Note: the PDK is modified. The flow below ran on ASAP7 with modified .lib files, in which the cells' delays, pin capacitances and power were randomly rescaled. The results are therefore not those of the original ASAP7. The other PDK files (.lef, .gds, wire RC) are unchanged.

<file path="src/rtl/leap_mem_port_arbiter.sv">
// Round-robin arbiter sharing leap_mem RAM port a between NUM_REQ load/store requesters.
// Issues one access per cycle, returns read data with a per-requester rvalid, and freezes on waitrequest.
module leap_mem_port_arbiter #(
  parameter int NUM_REQ = 3,
  parameter int ADDR_W  = 10,
  parameter int DATA_W  = 32,
  parameter int RD_LAT  = 1
) (
  input  logic                      clk,
  input  logic                      reset,
  input  logic                      memory_controller_waitrequest,
  input  logic [NUM_REQ-1:0]        req,
  input  logic [NUM_REQ-1:0]        req_we,
  input  logic [NUM_REQ*32-1:0]     req_addr,
  input  logic [NUM_REQ*DATA_W-1:0] req_wdata,
  output logic [NUM_REQ-1:0]        gnt,
  output logic [NUM_REQ-1:0]        rvalid,
  output logic [DATA_W-1:0]         rdata,
  output logic                      conflict,
  output logic                      mem_en_a,
  output logic                      mem_we_a,
  output logic [ADDR_W-1:0]         mem_addr_a,
  output logic [DATA_W-1:0]         mem_in_a,
  output logic                      mem_byteena_a,
  input  logic [DATA_W-1:0]         mem_out_a
);

  localparam int               IDX_W     = $clog2(NUM_REQ);
  localparam logic [IDX_W:0]   NUM_REQ_W = (IDX_W+1)'(NUM_REQ);
  localparam logic [IDX_W-1:0] LAST_IDX  = IDX_W'(NUM_REQ-1);

  genvar gi;

  logic [ADDR_W-1:0] word_addr [NUM_REQ];
  logic [DATA_W-1:0] wdata_arr [NUM_REQ];
  logic              unused_addr_bits;

  // Byte addresses become word addresses; byte-lane and high bits are dropped on purpose.
  for (gi = 0; gi < NUM_REQ; gi++) begin : g_unpack
    assign word_addr[gi] = req_addr[32*gi+2 +: ADDR_W];
    assign wdata_arr[gi] = req_wdata[DATA_W*gi +: DATA_W];
  end
  assign unused_addr_bits = ^req_addr;

  logic [IDX_W-1:0] ptr_reg;
  logic             win_found;
  logic [IDX_W-1:0] win_idx;
  logic [IDX_W:0]   cand_sum;
  logic [IDX_W-1:0] cand_idx;
  logic             grant_valid;
  logic             load_push;
  logic             final_in_valid;

  // Scan from the priority pointer upward, wrapping; first requester found wins.
  always_comb begin
    win_found = 1'b0;
    win_idx   = '0;
    cand_sum  = '0;
    cand_idx  = '0;
    for (int k = 0; k < NUM_REQ; k++) begin
      cand_sum = {1'b0, ptr_reg} + (IDX_W+1)'(k);
      if (cand_sum >= NUM_REQ_W) cand_sum = cand_sum - NUM_REQ_W;
      cand_idx = cand_sum[IDX_W-1:0];
      if (!win_found && req[cand_idx]) begin
        win_found = 1'b1;
        win_idx   = cand_idx;
      end
    end
  end

  assign grant_valid = win_found && !memory_controller_waitrequest && reset;
  assign load_push   = grant_valid && !req_we[win_idx];

  always_comb begin
    gnt        = '0;
    mem_en_a   = 1'b0;
    mem_we_a   = 1'b0;
    mem_addr_a = '0;
    mem_in_a   = '0;
    if (grant_valid) begin
      gnt[win_idx] = 1'b1;
      mem_en_a     = 1'b1;
      mem_we_a     = req_we[win_idx];
      mem_addr_a   = word_addr[win_idx];
      if (req_we[win_idx]) mem_in_a = wdata_arr[win_idx];
    end
  end

  assign mem_byteena_a = 1'b1;
  assign conflict      = ($countones(req) > 1);

  always_ff @(posedge clk or negedge reset) begin
    if (!reset) begin
      ptr_reg <= '0;
    end else if (grant_valid) begin
      ptr_reg <= (win_idx == LAST_IDX) ? '0 : win_idx + 1'b1;
    end
  end

  logic             tag_valid_reg [RD_LAT];
  logic [IDX_W-1:0] tag_idx_reg   [RD_LAT];
  logic [DATA_W-1:0] rdata_reg;

  // RAM output is captured on the same edge that moves a load tag into the output stage.
  if (RD_LAT == 1) begin : g_lat1
    assign final_in_valid = load_push;
  end else begin : g_latn
    assign final_in_valid = tag_valid_reg[RD_LAT-2];
  end

  always_ff @(posedge clk or negedge reset) begin
    if (!reset) begin
      for (int s = 0; s < RD_LAT; s++) begin
        tag_valid_reg[s] <= 1'b0;
        tag_idx_reg[s]   <= '0;
      end
      rdata_reg <= '0;
    end else if (!memory_controller_waitrequest) begin
      tag_valid_reg[0] <= load_push;
      tag_idx_reg[0]   <= win_idx;
      for (int s = 1; s < RD_LAT; s++) begin
        tag_valid_reg[s] <= tag_valid_reg[s-1];
        tag_idx_reg[s]   <= tag_idx_reg[s-1];
      end
      if (final_in_valid) rdata_reg <= mem_out_a;
    end
  end

  // A stalled output tag stays put and is only presented once the stall clears.
  always_comb begin
    rvalid = '0;
    if (tag_valid_reg[RD_LAT-1] && !memory_controller_waitrequest)
      rvalid[tag_idx_reg[RD_LAT-1]] = 1'b1;
  end

  assign rdata = rdata_reg;

endmodule

</file>
<file path="config.mk">
export PLATFORM = asap7
export DESIGN_NAME = leap_mem_port_arbiter
export DESIGN_NICKNAME = d
export VERILOG_FILES = /design/src/rtl/leap_mem_port_arbiter.sv
export SDC_FILE = /design/constraint.sdc
export NUM_CORES = 1
export LEC_CHECK = 0
export BUFFER_PORTS_ARGS = -buffer_cell BUFx2_ASAP7_75t_R
export CORE_ASPECT_RATIO = 0.8
export CORE_MARGIN = 3
export CORE_UTILIZATION = 41
export CORNER = TC
export CTS_BUF_LIST = BUFx4_ASAP7_75t_R BUFx8_ASAP7_75t_R
export DETAILED_ROUTE_END_ITERATION = 10
export PLACE_DENSITY_LB_ADDON = 0.1
export SYNTH_ARGS = -nofsm -noshare
export SYNTH_HDL_FRONTEND = slang
export SYNTH_SLANG_ARGS = --single-unit
export TC_NLDM_LIB_FILES = /design/modified/asap7sc7p5t_AO_RVT_TT_nldm_211120.lib /design/modified/asap7sc7p5t_INVBUF_RVT_TT_nldm_220122.lib /design/modified/asap7sc7p5t_OA_RVT_TT_nldm_211120.lib /design/modified/asap7sc7p5t_SIMPLE_RVT_TT_nldm_211120.lib /design/modified/asap7sc7p5t_SEQ_RVT_TT_nldm_220123.lib
export TNS_END_PERCENT = 1
</file>
<file path="constraint.sdc">
# times in ps, capacitances in fF
create_clock -name clk -period 210 [get_ports clk]
set_input_delay 31.5 -clock clk [delete_from_list [all_inputs] [get_ports clk]]
set_output_delay 31.5 -clock clk [all_outputs]
set_load 0.5 [all_outputs]
</file>
<file path="asap7_excerpts/config.mk">
# Some lines of asap7/config.mk
# The design's config.mk overrides what is set with ?=.
export DONT_USE_CELLS          = *x1p*_ASAP7* *xp*_ASAP7*
export DONT_USE_CELLS          += SDF* ICG*
export MIN_ROUTING_LAYER       ?= M2
export MIN_CLK_ROUTING_LAYER   ?= M4
export MAX_ROUTING_LAYER       ?= M7
</file>
<file path="asap7_excerpts/tech.lef">
# Some lines of asap7/lef/asap7_tech_1x_201209.lef
LAYER M2
  TYPE ROUTING ;
  DIRECTION HORIZONTAL ;
  WIDTH 0.018 ;
  PITCH 0.045 0.036 ;
END M2
LAYER M3
  TYPE ROUTING ;
  DIRECTION VERTICAL ;
  PITCH 0.036 ;
  WIDTH 0.018 ;
END M3
LAYER M4
  TYPE ROUTING ;
  DIRECTION HORIZONTAL ;
  PITCH 0.048 ;
  WIDTH 0.024 ;
END M4
LAYER M5
  TYPE ROUTING ;
  DIRECTION VERTICAL ;
  PITCH 0.048 ;
  WIDTH 0.024 ;
END M5
LAYER M6
  TYPE ROUTING ;
  DIRECTION HORIZONTAL ;
  PITCH 0.064 ;
  WIDTH 0.032 ;
END M6
LAYER M7
  TYPE ROUTING ;
  DIRECTION VERTICAL ;
  PITCH 0.064 ;
  WIDTH 0.032 ;
  TYPE ROUTING ;
  DIRECTION VERTICAL ;
END M7
# Some lines of asap7/lef/asap7sc7p5t_28_R_1x_220121a.lef
SITE asap7sc7p5t
  CLASS CORE ;
  SIZE 0.054 BY 0.270 ;
END asap7sc7p5t
</file>
<file path="asap7_excerpts/setRC.tcl">
# Some lines of asap7/setRC.tcl
# Resistance in kohm and capacitance in fF, per um of wire. Final timing uses extracted values instead.
set_layer_rc -layer M2 -resistance 4.62311E-02 -capacitance 1.84542E-01
set_layer_rc -layer M3 -resistance 3.63251E-02 -capacitance 1.53955E-01
set_layer_rc -layer M4 -resistance 2.03083E-02 -capacitance 1.89434E-01
set_layer_rc -layer M5 -resistance 1.93005E-02 -capacitance 1.71593E-01
set_layer_rc -layer M6 -resistance 1.18619E-02 -capacitance 1.76146E-01
set_layer_rc -layer M7 -resistance 1.25311E-02 -capacitance 1.47030E-01
set_wire_rc -signal -resistance 3.23151E-02 -capacitance 1.73323E-01
set_wire_rc -clock -resistance 5.13971E-02 -capacitance 1.44549E-01
</file>
<file path="asap7_excerpts/modified/cells.lib">
/* modified .lib (not the original values) */
/* Excerpt of the modified library that the flow read. Cells: for some kinds of gate, the type with
   the most instances after synthesis (run 1). Some cells of the worst setup path after synthesis
   (run 1) are included. Some of that path's arcs have their delay table, with only the index points
   near the path's slews and loads. Of an arc's conditions, only those that set its delay on the
   path are kept. Further tables are examples, with their first few index points only. Units and
   nominal conditions, the same in each file, are given once. Everything else is left out. */
/* /design/modified/asap7sc7p5t_AO_RVT_TT_nldm_211120.lib (modified) */
library (asap7sc7p5t_AO_RVT_TT_nldm_211120) {
  delay_model : table_lookup;
  capacitive_load_unit (1,ff);
  leakage_power_unit : "1pW";
  time_unit : "1ps";
  voltage_unit : "1V";
  nom_voltage : 0.7;
  lu_table_template (delay_template_7x7_x1) {
    variable_1 : input_net_transition;
    variable_2 : total_output_net_capacitance;
  }
  power_lut_template (power_template_7x7_x1) {
    variable_1 : input_transition_time;
    variable_2 : total_output_net_capacitance;
  }
  cell (AO221x1_ASAP7_75t_R) {
    area : 0.1458;
    leakage_power () {
      value : 197.319;
    }
    pin (Y) {
      direction : output;
      function : "(A1 * A2) + (B1 * B2) + (C)";
      max_capacitance : 46.08;
      internal_power () {
        related_pin : "C";
        when : "(!A1 * !A2 * !B1 * !B2)";
        rise_power (power_template_7x7_x1) {
          index_1 ("5, 10, 20");
          index_2 ("0.72, 1.44, 2.88");
          values ( \
            "0.101995, 0.106096, 0.109946", \
            "0.0995446, 0.10347, 0.107591", \
            "0.0947779, 0.0975647, 0.100712" \
          );
        }
      }
    }
    pin (A1) {
      direction : input;
      capacitance : 0.443595;
      rise_capacitance : 0.437026;
      fall_capacitance : 0.443595;
    }
    pin (A2) {
      direction : input;
      capacitance : 0.41135;
      rise_capacitance : 0.409268;
      fall_capacitance : 0.41135;
    }
    pin (B1) {
      direction : input;
      capacitance : 0.486766;
      rise_capacitance : 0.486586;
      fall_capacitance : 0.486766;
    }
    pin (B2) {
      direction : input;
      capacitance : 0.455857;
      rise_capacitance : 0.455857;
      fall_capacitance : 0.450641;
    }
    pin (C) {
      direction : input;
      capacitance : 0.452759;
      rise_capacitance : 0.446737;
      fall_capacitance : 0.452759;
    }
  }
  cell (AOI22x1_ASAP7_75t_R) {
    area : 0.1458;
    pin (Y) {
      direction : output;
      function : "(!A1 * !B1) + (!A1 * !B2) + (!A2 * !B1) + (!A2 * !B2)";
      max_capacitance : 46.08;
      timing () {
        related_pin : "B1";
        timing_sense : negative_unate;
        timing_type : combinational;
        when : "(!A1 * A2 * B2)";
        cell_rise (delay_template_7x7_x1) {
          index_1 ("10, 20, 40");
          index_2 ("1.44, 2.88, 5.76");
          values ( \
            "13.4456, 17.9443, 26.893", \
            "15.6187, 20.1152, 29.0933", \
            "19.3158, 24.3272, 33.3164" \
          );
        }
      }
    }
    pin (A1) {
      direction : input;
      capacitance : 1.00697;
      rise_capacitance : 1.00697;
      fall_capacitance : 0.990469;
    }
    pin (A2) {
      direction : input;
      capacitance : 1.13314;
      rise_capacitance : 1.13309;
      fall_capacitance : 1.13314;
    }
    pin (B1) {
      direction : input;
      capacitance : 0.918808;
      rise_capacitance : 0.918808;
      fall_capacitance : 0.917921;
    }
    pin (B2) {
      direction : input;
      capacitance : 1.05407;
      rise_capacitance : 1.0409;
      fall_capacitance : 1.05407;
    }
  }
}
/* /design/modified/asap7sc7p5t_INVBUF_RVT_TT_nldm_220122.lib (modified) */
library (asap7sc7p5t_INVBUF_RVT_TT_nldm_211120) {
  lu_table_template (delay_template_7x7_x1) {
    variable_1 : input_net_transition;
    variable_2 : total_output_net_capacitance;
  }
  cell (BUFx2_ASAP7_75t_R) {
    area : 0.0729;
    leakage_power () {
      value : 241.474;
    }
    pin (Y) {
      direction : output;
      function : "A";
      max_capacitance : 92.16;
    }
    pin (A) {
      direction : input;
      capacitance : 0.609078;
      rise_capacitance : 0.609078;
      fall_capacitance : 0.609022;
    }
  }
  cell (BUFx3_ASAP7_75t_R) {
    area : 0.08748;
    pin (Y) {
      direction : output;
      function : "A";
      max_capacitance : 92.16;
      timing () {
        related_pin : "A";
        timing_sense : positive_unate;
        timing_type : combinational;
        cell_fall (delay_template_7x7_x1) {
          index_1 ("40, 80");
          index_2 ("1.44, 2.88, 5.76");
          values ( \
            "14.9612, 16.1955, 18.2415", \
            "19.5051, 20.833, 22.9983" \
          );
        }
      }
    }
    pin (A) {
      direction : input;
      capacitance : 0.717733;
      rise_capacitance : 0.717733;
      fall_capacitance : 0.717705;
    }
  }
  cell (INVx1_ASAP7_75t_R) {
    area : 0.04374;
    leakage_power () {
      value : 71.1107;
    }
    pin (Y) {
      direction : output;
      function : "!A";
      max_capacitance : 46.08;
    }
    pin (A) {
      direction : input;
      capacitance : 0.644725;
      rise_capacitance : 0.644725;
      fall_capacitance : 0.644433;
    }
  }
  cell (INVx3_ASAP7_75t_R) {
    area : 0.0729;
    pin (Y) {
      direction : output;
      function : "!A";
      max_capacitance : 92.16;
      timing () {
        related_pin : "A";
        timing_sense : negative_unate;
        timing_type : combinational;
        cell_fall (delay_template_7x7_x1) {
          index_1 ("20, 40");
          index_2 ("2.88, 5.76");
          values ( \
            "10.1088, 13.7727", \
            "13.3603, 18.3909" \
          );
        }
      }
    }
    pin (A) {
      direction : input;
      capacitance : 1.83753;
      rise_capacitance : 1.83637;
      fall_capacitance : 1.83753;
    }
  }
}
/* /design/modified/asap7sc7p5t_OA_RVT_TT_nldm_211120.lib (modified) */
library (asap7sc7p5t_OA_RVT_TT_nldm_211120) {
  lu_table_template (delay_template_7x7_x1) {
    variable_1 : input_net_transition;
    variable_2 : total_output_net_capacitance;
  }
  power_lut_template (power_template_7x7_x1) {
    variable_1 : input_transition_time;
    variable_2 : total_output_net_capacitance;
  }
  cell (OA211x2_ASAP7_75t_R) {
    area : 0.11664;
    leakage_power () {
      value : 301.047;
    }
    pin (Y) {
      direction : output;
      function : "(A1 * B * C) + (A2 * B * C)";
      max_capacitance : 92.16;
      timing () {
        related_pin : "B";
        timing_sense : positive_unate;
        timing_type : combinational;
        when : "(A1 * A2 * C)";
        cell_fall (delay_template_7x7_x1) {
          index_1 ("5, 10, 20");
          index_2 ("1.44, 2.88");
          values ( \
            "32.6337, 36.3622", \
            "34.2569, 38.0166", \
            "37.3263, 41.0679" \
          );
        }
      }
      internal_power () {
        related_pin : "C";
        when : "(!A1 * A2 * B)";
        rise_power (power_template_7x7_x1) {
          index_1 ("5, 10, 20");
          index_2 ("1.44, 2.88, 5.76");
          values ( \
            "0.270027, 0.278897, 0.290229", \
            "0.267199, 0.276269, 0.288379", \
            "0.265185, 0.273559, 0.284941" \
          );
        }
      }
    }
    pin (A1) {
      direction : input;
      capacitance : 0.541782;
      rise_capacitance : 0.536267;
      fall_capacitance : 0.541782;
    }
    pin (A2) {
      direction : input;
      capacitance : 0.573768;
      rise_capacitance : 0.573483;
      fall_capacitance : 0.573768;
    }
    pin (B) {
      direction : input;
      capacitance : 0.437131;
      rise_capacitance : 0.437131;
      fall_capacitance : 0.430179;
    }
    pin (C) {
      direction : input;
      capacitance : 0.448944;
      rise_capacitance : 0.448944;
      fall_capacitance : 0.4394;
    }
  }
}
/* /design/modified/asap7sc7p5t_SIMPLE_RVT_TT_nldm_211120.lib (modified) */
library (asap7sc7p5t_SIMPLE_RVT_TT_nldm_211120) {
  lu_table_template (delay_template_7x7_x1) {
    variable_1 : input_net_transition;
    variable_2 : total_output_net_capacitance;
  }
  cell (AND3x1_ASAP7_75t_R) {
    area : 0.08748;
    leakage_power () {
      value : 111.844;
    }
    pin (Y) {
      direction : output;
      function : "(A * B * C)";
      max_capacitance : 46.08;
      timing () {
        related_pin : "A";
        timing_sense : positive_unate;
        timing_type : combinational;
        cell_rise (delay_template_7x7_x1) {
          index_1 ("5, 10, 20");
          index_2 ("0.72, 1.44");
          values ( \
            "11.8277, 13.8702", \
            "12.5275, 14.5955", \
            "14.0752, 16.0837" \
          );
        }
      }
    }
    pin (A) {
      direction : input;
      capacitance : 0.666423;
      rise_capacitance : 0.665685;
      fall_capacitance : 0.666423;
    }
    pin (B) {
      direction : input;
      capacitance : 0.624907;
      rise_capacitance : 0.624907;
      fall_capacitance : 0.611444;
    }
    pin (C) {
      direction : input;
      capacitance : 0.624088;
      rise_capacitance : 0.624088;
      fall_capacitance : 0.609383;
    }
  }
  cell (MAJx2_ASAP7_75t_R) {
    area : 0.13122;
    leakage_power () {
      value : 271.365;
    }
    pin (Y) {
      direction : output;
      function : "(A * B) + (A * C) + (B * C)";
      max_capacitance : 92.16;
      timing () {
        related_pin : "A";
        timing_sense : positive_unate;
        timing_type : combinational;
        cell_rise (delay_template_7x7_x1) {
          index_1 ("5, 10, 20");
          index_2 ("1.44, 2.88, 5.76");
          values ( \
            "15.9187, 18.7435, 23.5397", \
            "17.0024, 19.8215, 24.6174", \
            "19.3785, 22.1866, 26.982" \
          );
        }
      }
    }
    pin (A) {
      direction : input;
      capacitance : 0.711165;
      rise_capacitance : 0.710732;
      fall_capacitance : 0.711165;
    }
    pin (B) {
      direction : input;
      capacitance : 1.34197;
      rise_capacitance : 1.33134;
      fall_capacitance : 1.34197;
    }
    pin (C) {
      direction : input;
      capacitance : 1.14122;
      rise_capacitance : 1.14122;
      fall_capacitance : 1.14023;
    }
  }
  cell (NAND2x1_ASAP7_75t_R) {
    area : 0.08748;
    leakage_power () {
      value : 174.26;
    }
    pin (Y) {
      direction : output;
      function : "(!A) + (!B)";
      max_capacitance : 46.08;
      timing () {
        related_pin : "A";
        timing_sense : negative_unate;
        timing_type : combinational;
        cell_rise (delay_template_7x7_x1) {
          index_1 ("5, 10");
          index_2 ("0.72, 1.44, 2.88");
          values ( \
            "7.99037, 10.2728, 14.7246", \
            "9.31123, 11.6686, 16.1055" \
          );
        }
      }
    }
    pin (A) {
      direction : input;
      capacitance : 1.16842;
      rise_capacitance : 1.16842;
      fall_capacitance : 1.12569;
    }
    pin (B) {
      direction : input;
      capacitance : 1.16859;
      rise_capacitance : 1.16683;
      fall_capacitance : 1.16859;
    }
  }
  cell (NOR2x1_ASAP7_75t_R) {
    area : 0.08748;
    leakage_power () {
      value : 149.354;
    }
    pin (Y) {
      direction : output;
      function : "(!A * !B)";
      max_capacitance : 46.08;
      timing () {
        related_pin : "A";
        timing_sense : negative_unate;
        timing_type : combinational;
        cell_rise (delay_template_7x7_x1) {
          index_1 ("5, 10");
          index_2 ("0.72, 1.44");
          values ( \
            "9.11622, 11.872", \
            "10.5931, 13.3707" \
          );
        }
      }
    }
    pin (A) {
      direction : input;
      capacitance : 1.09148;
      rise_capacitance : 1.05048;
      fall_capacitance : 1.09148;
    }
    pin (B) {
      direction : input;
      capacitance : 1.10873;
      rise_capacitance : 1.10873;
      fall_capacitance : 1.10603;
    }
  }
  cell (OR4x1_ASAP7_75t_R) {
    area : 0.10206;
    leakage_power () {
      value : 103.039;
    }
    pin (Y) {
      direction : output;
      function : "(A) + (B) + (C) + (D)";
      max_capacitance : 46.08;
      timing () {
        related_pin : "A";
        timing_sense : positive_unate;
        timing_type : combinational;
        cell_rise (delay_template_7x7_x1) {
          index_1 ("5, 10, 20");
          index_2 ("0.72, 1.44, 2.88");
          values ( \
            "11.3371, 13.9122, 18.8036", \
            "12.7608, 15.3238, 20.2196", \
            "15.2093, 17.7738, 22.6761" \
          );
        }
      }
    }
    pin (A) {
      direction : input;
      capacitance : 0.649831;
      rise_capacitance : 0.649831;
      fall_capacitance : 0.645823;
    }
    pin (B) {
      direction : input;
      capacitance : 0.601522;
      rise_capacitance : 0.589771;
      fall_capacitance : 0.601522;
    }
    pin (C) {
      direction : input;
      capacitance : 0.597077;
      rise_capacitance : 0.585362;
      fall_capacitance : 0.597077;
    }
    pin (D) {
      direction : input;
      capacitance : 0.618283;
      rise_capacitance : 0.604723;
      fall_capacitance : 0.618283;
    }
  }
  cell (TIEHIx1_ASAP7_75t_R) {
    area : 0.04374;
    leakage_power () {
      value : 0.89437;
    }
    pin (H) {
      direction : output;
      function : "1";
    }
  }
}
/* /design/modified/asap7sc7p5t_SEQ_RVT_TT_nldm_220123.lib (modified) */
library (asap7sc7p5t_SEQ_RVT_TT_nldm_220123) {
  lu_table_template (delay_template_7x7) {
    variable_1 : input_net_transition;
    variable_2 : total_output_net_capacitance;
  }
  power_lut_template (passive_power_template_7x1) {
    variable_1 : input_transition_time;
  }
  cell (DFFASRHQNx1_ASAP7_75t_R) {
    area : 0.37908;
    leakage_power () {
      value : 357.808;
    }
    pin (QN) {
      direction : output;
      function : "IQN";
      max_capacitance : 46.08;
      timing () {
        related_pin : "CLK";
        timing_sense : non_unate;
        timing_type : rising_edge;
        cell_rise (delay_template_7x7) {
          index_1 ("5, 10");
          index_2 ("1.44, 2.88, 5.76");
          values ( \
            "38.9661, 44.8511, 54.585", \
            "40.155, 46.044, 55.7785" \
          );
        }
      }
    }
    pin (CLK) {
      direction : input;
      capacitance : 0.393464;
      rise_capacitance : 0.393464;
      fall_capacitance : 0.391932;
      internal_power () {
        when : "(!D * !RESETN * !SETN * !QN)";
        rise_power (passive_power_template_7x1) {
          index_1 ("5, 10, 20");
          values ( \
            "0.507327, 0.501805, 0.492533" \
          );
        }
      }
    }
    pin (D) {
      direction : input;
      capacitance : 0.477427;
      rise_capacitance : 0.477427;
      fall_capacitance : 0.474942;
    }
    pin (RESETN) {
      direction : input;
      capacitance : 0.628821;
      rise_capacitance : 0.628821;
      fall_capacitance : 0.626725;
    }
    pin (SETN) {
      direction : input;
      capacitance : 0.917532;
      rise_capacitance : 0.915654;
      fall_capacitance : 0.917532;
    }
    ff (IQN,IQNN) {
      clear : "!SETN";
      clocked_on : "CLK";
      next_state : "!D";
      preset : "!RESETN";
    }
  }
}
</file>
(results with the modified .lib)
Yosys cells after proc, flatten, opt, wreduce, memory -nomap -nowiden

Cells that the tools add are included.

Add/sub/neg operators: 8
Order comparisons: 12
Equal/unequal tests: 1
Multiplexer cells: 35
Bitwise gates (word level): 2
Reduce and logical (&&, ||, !) cells: 13

Operator list:

| operator            | count |
|---|---|
| $mux 32             | 4 |
| $bmux 32 s2         | 1 |
| $mux 10             | 3 |
| $bmux 10 s2         | 1 |
| $lt 2x3->1 const B  | 5 |
| $mux 2              | 7 |
| $mux 1              | 11 |
| $bmux 1 s2          | 4 |
| $logic_and 1x1->1   | 8 |
| $ge 3x2->1 const B  | 2 |
| $mux 3              | 2 |
| $sub 2x2->2 const B | 3 |
| $demux 1 s2         | 2 |
| $ge 2x1->1 const B  | 2 |
| $logic_not 1->1     | 4 |
| $add 2x1->3         | 1 |
| $add 2x1->3 const B | 1 |
| $add 2x2->3 const B | 1 |
| $ge 3x3->1 const B  | 1 |
| $gt 3x1->1 const B  | 1 |
| $not 2->3           | 1 |
| $add 1x1->2         | 1 |
| $add 2x1->2 const B | 1 |
| $eq 2x2->1 const B  | 1 |
| 3 further kinds     | 3 |

Bits in registers: 37
Input bits: 233
Output and inout port bits: 84
Word-level logic and storage cells: 75

Logic depth before layout (Yosys ltp)

Gate-level depths: netlist (run 1).

Depth in word-level cells: 17
Gate-level depth with buffers: 8
Gate-level depth less buffers: 5

Least setup slack after synthesis (run 1)

OpenSTA, ideal clock, no wires.

Path kind: register to output
Start: register ptr_reg[0]
End: output port mem_in_a[10]
Arrival time: 196.9 ps
Required time: 178.5 ps
Path slack: -18.4 ps
Cell stages (with the launch flop): 7
Path buffers: 1
Cells stage by stage: DFFASRHQNx1 > INVx3 > AO21x2 > AOI22x1 > AOI211x1 > BUFx3 > OA211x2

Cells in the longest elaborated chain, start to end: 17
Elaborated cells on any way between the ends: 37
Classes of those cells: add/sub (5); order compare (3); mux (22); bitwise (1); reduce/logical (6)

RTL lines:

| element                                              | line | text |
|---|---|---|
| from (decl)                                          | 45   | `logic [IDX_W-1:0] ptr_reg;` |
| from (signal assigned)                               | 96   | `ptr_reg <= (win_idx == LAST_IDX) ? '0 : win_idx + 1'b1;` |
| branches (longest 16 deep; another with $add 2x1->3) | n/a  |  |
| $mux 32 *                                            | 80   | `if (grant_valid) begin` |
| to (decl)                                            | 23   | `output logic [DATA_W-1:0] mem_in_a,` |

Mark *: on every way between the ends. The select of a mux whose other input is x is not followed.

Final worst setup path (run 1)

Start: register ptr_reg[1]
End: output port mem_in_a[24]

The elaborated chain is that of the path after synthesis.

Use of the excerpt's cells after synthesis (run 1)

Cells by type:

| library cell                  | count | area (um2) |
|---|---|---|
| OA211x2                       | 84    | 9.798 |
| BUFx2                         | 63    | 4.593 |
| AO221x1                       | 42    | 6.124 |
| INVx1                         | 38    | 1.662 |
| DFFASRHQNx1                   | 37    | 14.026 |
| AND3x1                        | 37    | 3.237 |
| NOR2x1                        | 35    | 3.062 |
| AOI22x1                       | 34    | 4.957 |
| OR4x1                         | 32    | 3.266 |
| BUFx3                         | 3     | 0.262 |
| NAND2x1                       | 2     | 0.175 |
| INVx3                         | 2     | 0.146 |
| MAJx2                         | 1     | 0.131 |
| TIEHIx1                       | 1     | 0.044 |
| types not in the excerpt (14) | 61    | 10.498 |
| total                         | 472   | 61.980 |

Cell delays on the worst setup path before layout (run 1)

OpenSTA, ideal clock, no wires.

Path kind: register to output
Launch clock arrival: 0.0 ps

Arcs:

| library cell | pins      | edge in and out | slew at the input (ps) | load (fF) | arc delay (ps) | output arrival (ps) |
|---|---|---|---|---|---|---|
| DFFASRHQNx1  | CLK -> QN | rise -> rise    | 0.0                    | 3.92      | 47.2           | 47.2 |
| INVx3        | A -> Y    | rise -> fall    | 33.1                   | 4.58      | 14.9           | 62.1 |
| AO21x2       | A1 -> Y   | fall -> fall    | 16.6                   | 2.29      | 23.9           | 86.0 |
| AOI22x1      | B1 -> Y   | fall -> rise    | 11.4                   | 4.79      | 24.2           | 110.2 |
| AOI211x1     | A2 -> Y   | rise -> fall    | 40.7                   | 4.10      | 36.8           | 147.0 |
| BUFx3        | A -> Y    | fall -> fall    | 51.6                   | 4.30      | 18.6           | 165.6 |
| OA211x2      | B -> Y    | fall -> fall    | 8.3                    | 0.50      | 31.3           | 196.9 |

Arrival time: 196.9 ps
Required time: 178.5 ps
Path slack: -18.4 ps

(results with the modified .lib)
==> results of run 1 <==
[timing repair]
| item | 4_1_cts | 5_1_grt |
|---|---|---|
| pin swaps | 24 | 37 |
| gates resized for setup | 12 | 37 |
| setup buffers | 0 | 5 |
| hold endpoints to repair | 0 | 0 |
| setup endpoints to repair | 45 | 46 |
| cloned | 0 | 9 |
[synth_stat cells]
cell type and count:
AO32x1 2, OR3x1 1, AND3x1 37, AOI21x1 1, AO221x1 42, AND2x2 5
OA21x2 1, AO21x2 1, OR4x1 32, DFFASRHQNx1 37, INVx1 38, AO21x1 8
OA211x2 84, AOI22x1 34, AOI211x1 1, BUFx2 63, BUFx6f 2, NOR3x1 1
INVx2 2, BUFx3 3, MAJx2 1, NAND2x1 2, INVx3 2, TIEHIx1 1
OAI21x1 1, AO211x2 32, NOR2x1 35, AO22x1 3
[power breakdown]
part | leakage, nW | switching, W | internal (W)
clock network | 1.41 | 0.0000674 | 0.0000791
registers | 7.30 | 0.0000406 | 0.000457
logic | 106 | 0.000323 | 0.000487
[cell type report]
cell class	count	share of cell area (%)
clock buffer	6	0.7104
clock inverter	2	0.1353
inverter	42	2.233
multi-input combinational	324	47.61
sequential	37	16.27
tap	78	2.639
tie	38	1.928
timing repair buffer	300	28.47
[cell families (layout without fill, tap and decap cells)]
kind of cell / Yosys count / after routing / synth area share, %
flops: 37 / 37 / 22.63
other cells: 1 / 38 / 0.07057
compound gates: 210 / 210 / 48.86
simple gates: 113 / 113 / 16.82
fa+ha+maj: 1 / 1 / 0.2117
buf+inv: 110 / 350 / 11.41
[through the flow]
step | utilization [%] | setup TNS [ps] | instance area, um^2 | hold slack, ps | worst slack [ps]
2_1_floorplan | - | -477.1 | 63.60 | 16.90 | -14.62
3_3_place_gp | 57.51 | -595.3 | 83.06 | 45.65 | -16.19
3_5_place_dp | 57.51 | -678.6 | 83.06 | 46.18 | -18.87
4_1_cts | 58.17 | -1963 | 84.01 | 14.23 | -47.88
5_1_grt | 59.68 | -2388 | 86.20 | 14.73 | -57.38
6_report | 59.68 | -2059 | 86.20 | 14.41 | -50.14
[critical path: stages, from the launching register on]
cell,delay (ps)
DFFASRHQNx1,47
INVx2,17
AOI21x1,14
BUFx6f,13
BUFx3,12
OA211x2,28
AO221x1,24
OA211x2,33
BUFx3,10
[metal layers]
metal	GRT usage, %	vias up	wire (um)
M7	0	-	1
M6	0	14	0
M5	7.366	16	407
M4	6.468	214	450
M3	13.09	620	953
M2	14.71	3462	721
M1	-	2374	-
[worst paths after layout]
| path | from | endpoint | slack, ps | depth (start not counted) |
|---|---|---|---|---|
| hold / removal | memory_controller_waitrequest | tag_idx_reg[1] | 14 | 2 |
| hold reg to reg | rdata[3] | rdata[3] | 47 | 2 |
| setup reg to reg | ptr_reg[1] | rdata[19] | 6 | 7 |
| min in group asynchronous | reset | rdata[1] | 18 | 2 |
| max in group asynchronous | reset | rdata[16] | 175 | 2 |
| setup / recovery | ptr_reg[1] | mem_in_a[24] | -50 | 8 |
==> flow_metrics.tcl, run 1 <==
set metrics [dict create \
    grt_pass1_wl_um 3469 \
    grt_usage_pct 8.249 \
    post-route-min-period_ps 260.1 \
    n_fill_cell 793 \
    hold_viol_final 0 \
    violations "setup timing" \
    grt_overflow 0 \
    via_per_inst 8.102 \
    setup_viol_count_final 45 \
    io_pins 317 \
    gp_congestion 0.5538 \
    synth_area_per_cell_um2 0.1313 \
    core_um2 144.4 \
    synth_cell_types 28 \
    cts_tree "built" \
    fp.dieW_um 19.75 \
    nets 981 \
    yosys.area.top_type "DFFASRHQNx1" \
    crit_type "register to output pin" \
    max-vdd-ir-drop_v 0.005209 \
    clk_pin_slew_ps 12 \
    clockBufferDepth 2 \
    place_hpwl_um 1928 \
    hp-class "input port to register" \
    cp-end-kind "output pin" \
    initial_core_util_pct 42.91 \
    netlist.area_leader.share_pct 22.63 \
    synth_area_um2 61.98 \
    drv_cap 0 \
    timing.final.ws_setup_ps -50.14 \
    critPathRequiredTime_ps 179 \
    synth-seq-cells 37 \
    clock_latency_ps 29 \
    wirelength_um 2534 \
    diodes 0 \
    syn_inst 472 \
    dp_cells 807 \
    drtPass1Iterations 4 \
    startpoint_type "register" \
    h-tree-depth 2 \
    fin_cells 827 \
    slew_headroom_pct 64.05 \
    syn2layout_area_growth_pct 39.07 \
    final_common_cell "BUFx2" \
    rows 39 \
    status "finished, violations left" \
    synth_area_leaders "DFFASRHQNx1, OA211x2, AO211x2" \
    wire_per_inst_um 3.064 \
    die_h_um 17.00 \
    max_slew.worst_pin.slew_ps 115.0 \
    root_buffer "BUFx4" \
    cts_sinks 37 \
    yosysWarnings 1 \
    ff_latch_area_um2 14.03 \
    final.period_utilization_pct 123.9 \
    leakagePower_nw 114.9 \
    p_total_w 0.001454 \
    cts_made_buffers 5 \
    p_per_area_nw_per_um2 16870 \
    rsz0062_at_grt "yes" \
    slew_violations 0 \
    drt_iter0_markers 291 \
    yosysSeqAreaShare_pct 22.63 \
    layout_common_cells "BUFx2, OA211x2, BUFx3" \
    grt_start_max_net_pins 73 \
    arrival_ps 229 \
    fmax_mhz 3844 \
    skew_ps 1.580 \
    die_area_um2 335.6 \
    largest_reg_flops 32 \
    cts-hold-fix-buffers 0 \
    path_max_fanout 7 \
    drive_above_1_share_pct 58.61 \
    ant_nets 0 \
    multi_input_area_um2 41.04 \
    grt_pass1_vias 6010 \
    vias 6700 \
    drc_errors 0 \
    place.port_buffers 249 \
]
(Power assumes the default switching activity.)
==> inputs of run 2 (changes only) <==
--- a/config.mk
+++ b/config.mk
@@ -12,7 +12,8 @@
 export CORNER = TC
 export CTS_BUF_LIST = BUFx4_ASAP7_75t_R BUFx8_ASAP7_75t_R
 export DETAILED_ROUTE_END_ITERATION = 10
-export PLACE_DENSITY_LB_ADDON = 0.1
+export PLACE_DENSITY = 0.8
+export REMOVE_ABC_BUFFERS = 1
 export SYNTH_ARGS = -nofsm -noshare
 export SYNTH_HDL_FRONTEND = slang
 export SYNTH_SLANG_ARGS = --single-unit
(results with the modified .lib)
==> flow_metrics.tcl, run 2 (synthesized netlist as in run 1, its figures left out) <==
set metrics [dict create \
    place_hpwl_um 2061 \
    clock_latency_ps 28 \
    vias 6813 \
    cts-hold-fix-buffers 0 \
    fin_util_pct 59.26 \
    cts_sinks 37 \
    initial_core_util_pct 42.91 \
    syn2layout_area_growth_pct 38.08 \
    slew_violations 0 \
    nets 981 \
    slew_headroom_pct 62.39 \
    grt_pass1_vias 6336 \
    cp-end-kind "output pin" \
    holdWs_ps 14.55 \
    fmax_mhz 3885 \
    cts_made_buffers 5 \
    p_per_area_nw_per_um2 16780 \
    max-vdd-ir-drop_v 0.005167 \
    largest_reg_flops 32 \
    startpoint "ptr_reg[1]" \
    die_area_um2 335.6 \
    core_um2 144.4 \
    fp.dieW_um 19.75 \
    ant_nets 0 \
    die_h_um 17.00 \
    critPathRequiredTime_ps 179 \
    cts_tree "built" \
    crit_type "register to output pin" \
    setup_viol_count_final 45 \
    grt_start_max_net_pins 61 \
    status "finished, violations left" \
    worst-r2r-setup-slack_ps 8 \
    crit_end "mem_in_a[27]" \
    drv_cap 0 \
    arrival_ps 226 \
    grt_overflow 0 \
    stdcell_area_um2 85.58 \
    postPlaceCellArea_um2 82.77 \
    grt_usage_pct 8.872 \
    drive_above_1_share_pct 58.61 \
    layout_common_cells "BUFx2, OA211x2, BUFx3" \
    root_buffer "BUFx4" \
    regToRegStartpoint "ptr_reg[0]" \
    io_pins 317 \
    final_common_cell "BUFx2" \
    diodes 0 \
    tns_ps -1881 \
    startpoint_type "register" \
    timing.final.ws_setup_ps -47.43 \
    clk_pin_slew_ps 12 \
    reg2reg_to "rdata[0]" \
    violations "setup timing" \
    drc_errors 0 \
    wire_per_inst_um 3.230 \
    wirelength_um 2671 \
    via_per_inst 8.238 \
    leakagePower_nw 111.6 \
    reg2reg_depth 7 \
    clockBufferDepth 2 \
    hold_viol_final 0 \
    grt_pass1_wl_um 3708 \
    post-route-min-period_ps 257.4 \
    drtPass1Iterations 4 \
    h-tree-depth 2 \
    rows 39 \
    place.port_buffers 249 \
    skew_ps 1.264 \
    gp_congestion 0.5576 \
    final.period_utilization_pct 122.6 \
    path_max_fanout 33 \
    drt_iter0_markers 363 \
    rsz0062_at_grt "yes" \
    max_slew.worst_pin.slew_ps 120.4 \
    hp-class "input port to register" \
]
run 2: worst max-delay path, stage by stage (launching register included):
cell and delay, ps:
DFFASRHQNx1 40, BUFx3 12, INVx4 6, AO21x1 18
BUFx3 10, AOI22x1 13, AOI211x1 16, BUFx8 17
OA211x2 42, BUFx2 10
run 2: metal layers:
layer,GRT usage [%],wire (um),vias up
M1,-,-,2374
M2,15.53,671,3395
M3,14.10,996,808
M4,7.188,556,216
M5,7.991,445,12
M6,0,1,8
M7,0,0,-
run 2: worst min path at each step:
stage	depth (start not counted)	from	to	slack (ps)
after floorplan	0	reset	ptr_reg[0]	17
after global placement	2	memory_controller_waitrequest	tag_idx_reg[1]	45
after detailed placement	2	memory_controller_waitrequest	tag_idx_reg[1]	46
after CTS	2	memory_controller_waitrequest	tag_idx_reg[1]	14
after global routing	2	memory_controller_waitrequest	tag_idx_reg[1]	14
final	2	memory_controller_waitrequest	tag_idx_reg[1]	15
run 2: through the flow:
stage	total power (W)	std cells	setup slack (ps)
after global routing	0.001478	827	-49.12
after CTS	0.001430	825	-41.52
final	0.001436	827	-47.43
after global placement	0.001258	803	-15.29
after floorplan	0.0009730	441	-448.1
after detailed placement	0.001270	803	-17.87
run 2: cell type report:
cell class                 count  area (um^2)
clock buffer                   5       0.5103
clock inverter                 3       0.1458
fill                         751        58.84
inverter                      42        1.954
multi-input combinational    324        41.06
sequential                    37        14.03
tap                           78        2.274
tie                           38        1.662
timing repair buffer         300        23.95
run 2: where the power goes:
group | switching (W) | internal [W]
clock network | 0.0000657 | 0.0000674
logic | 0.000328 | 0.000477
registers | 0.0000408 | 0.000457
total | 0.000435 | 0.00100
run 2: what timing repair did:
action                                  CTS  global route
gates cloned                              8             2
resized for setup                        31             8
pin swaps                                37            14
endpoints found under the setup margin   45            46
setup buffers                             6             0
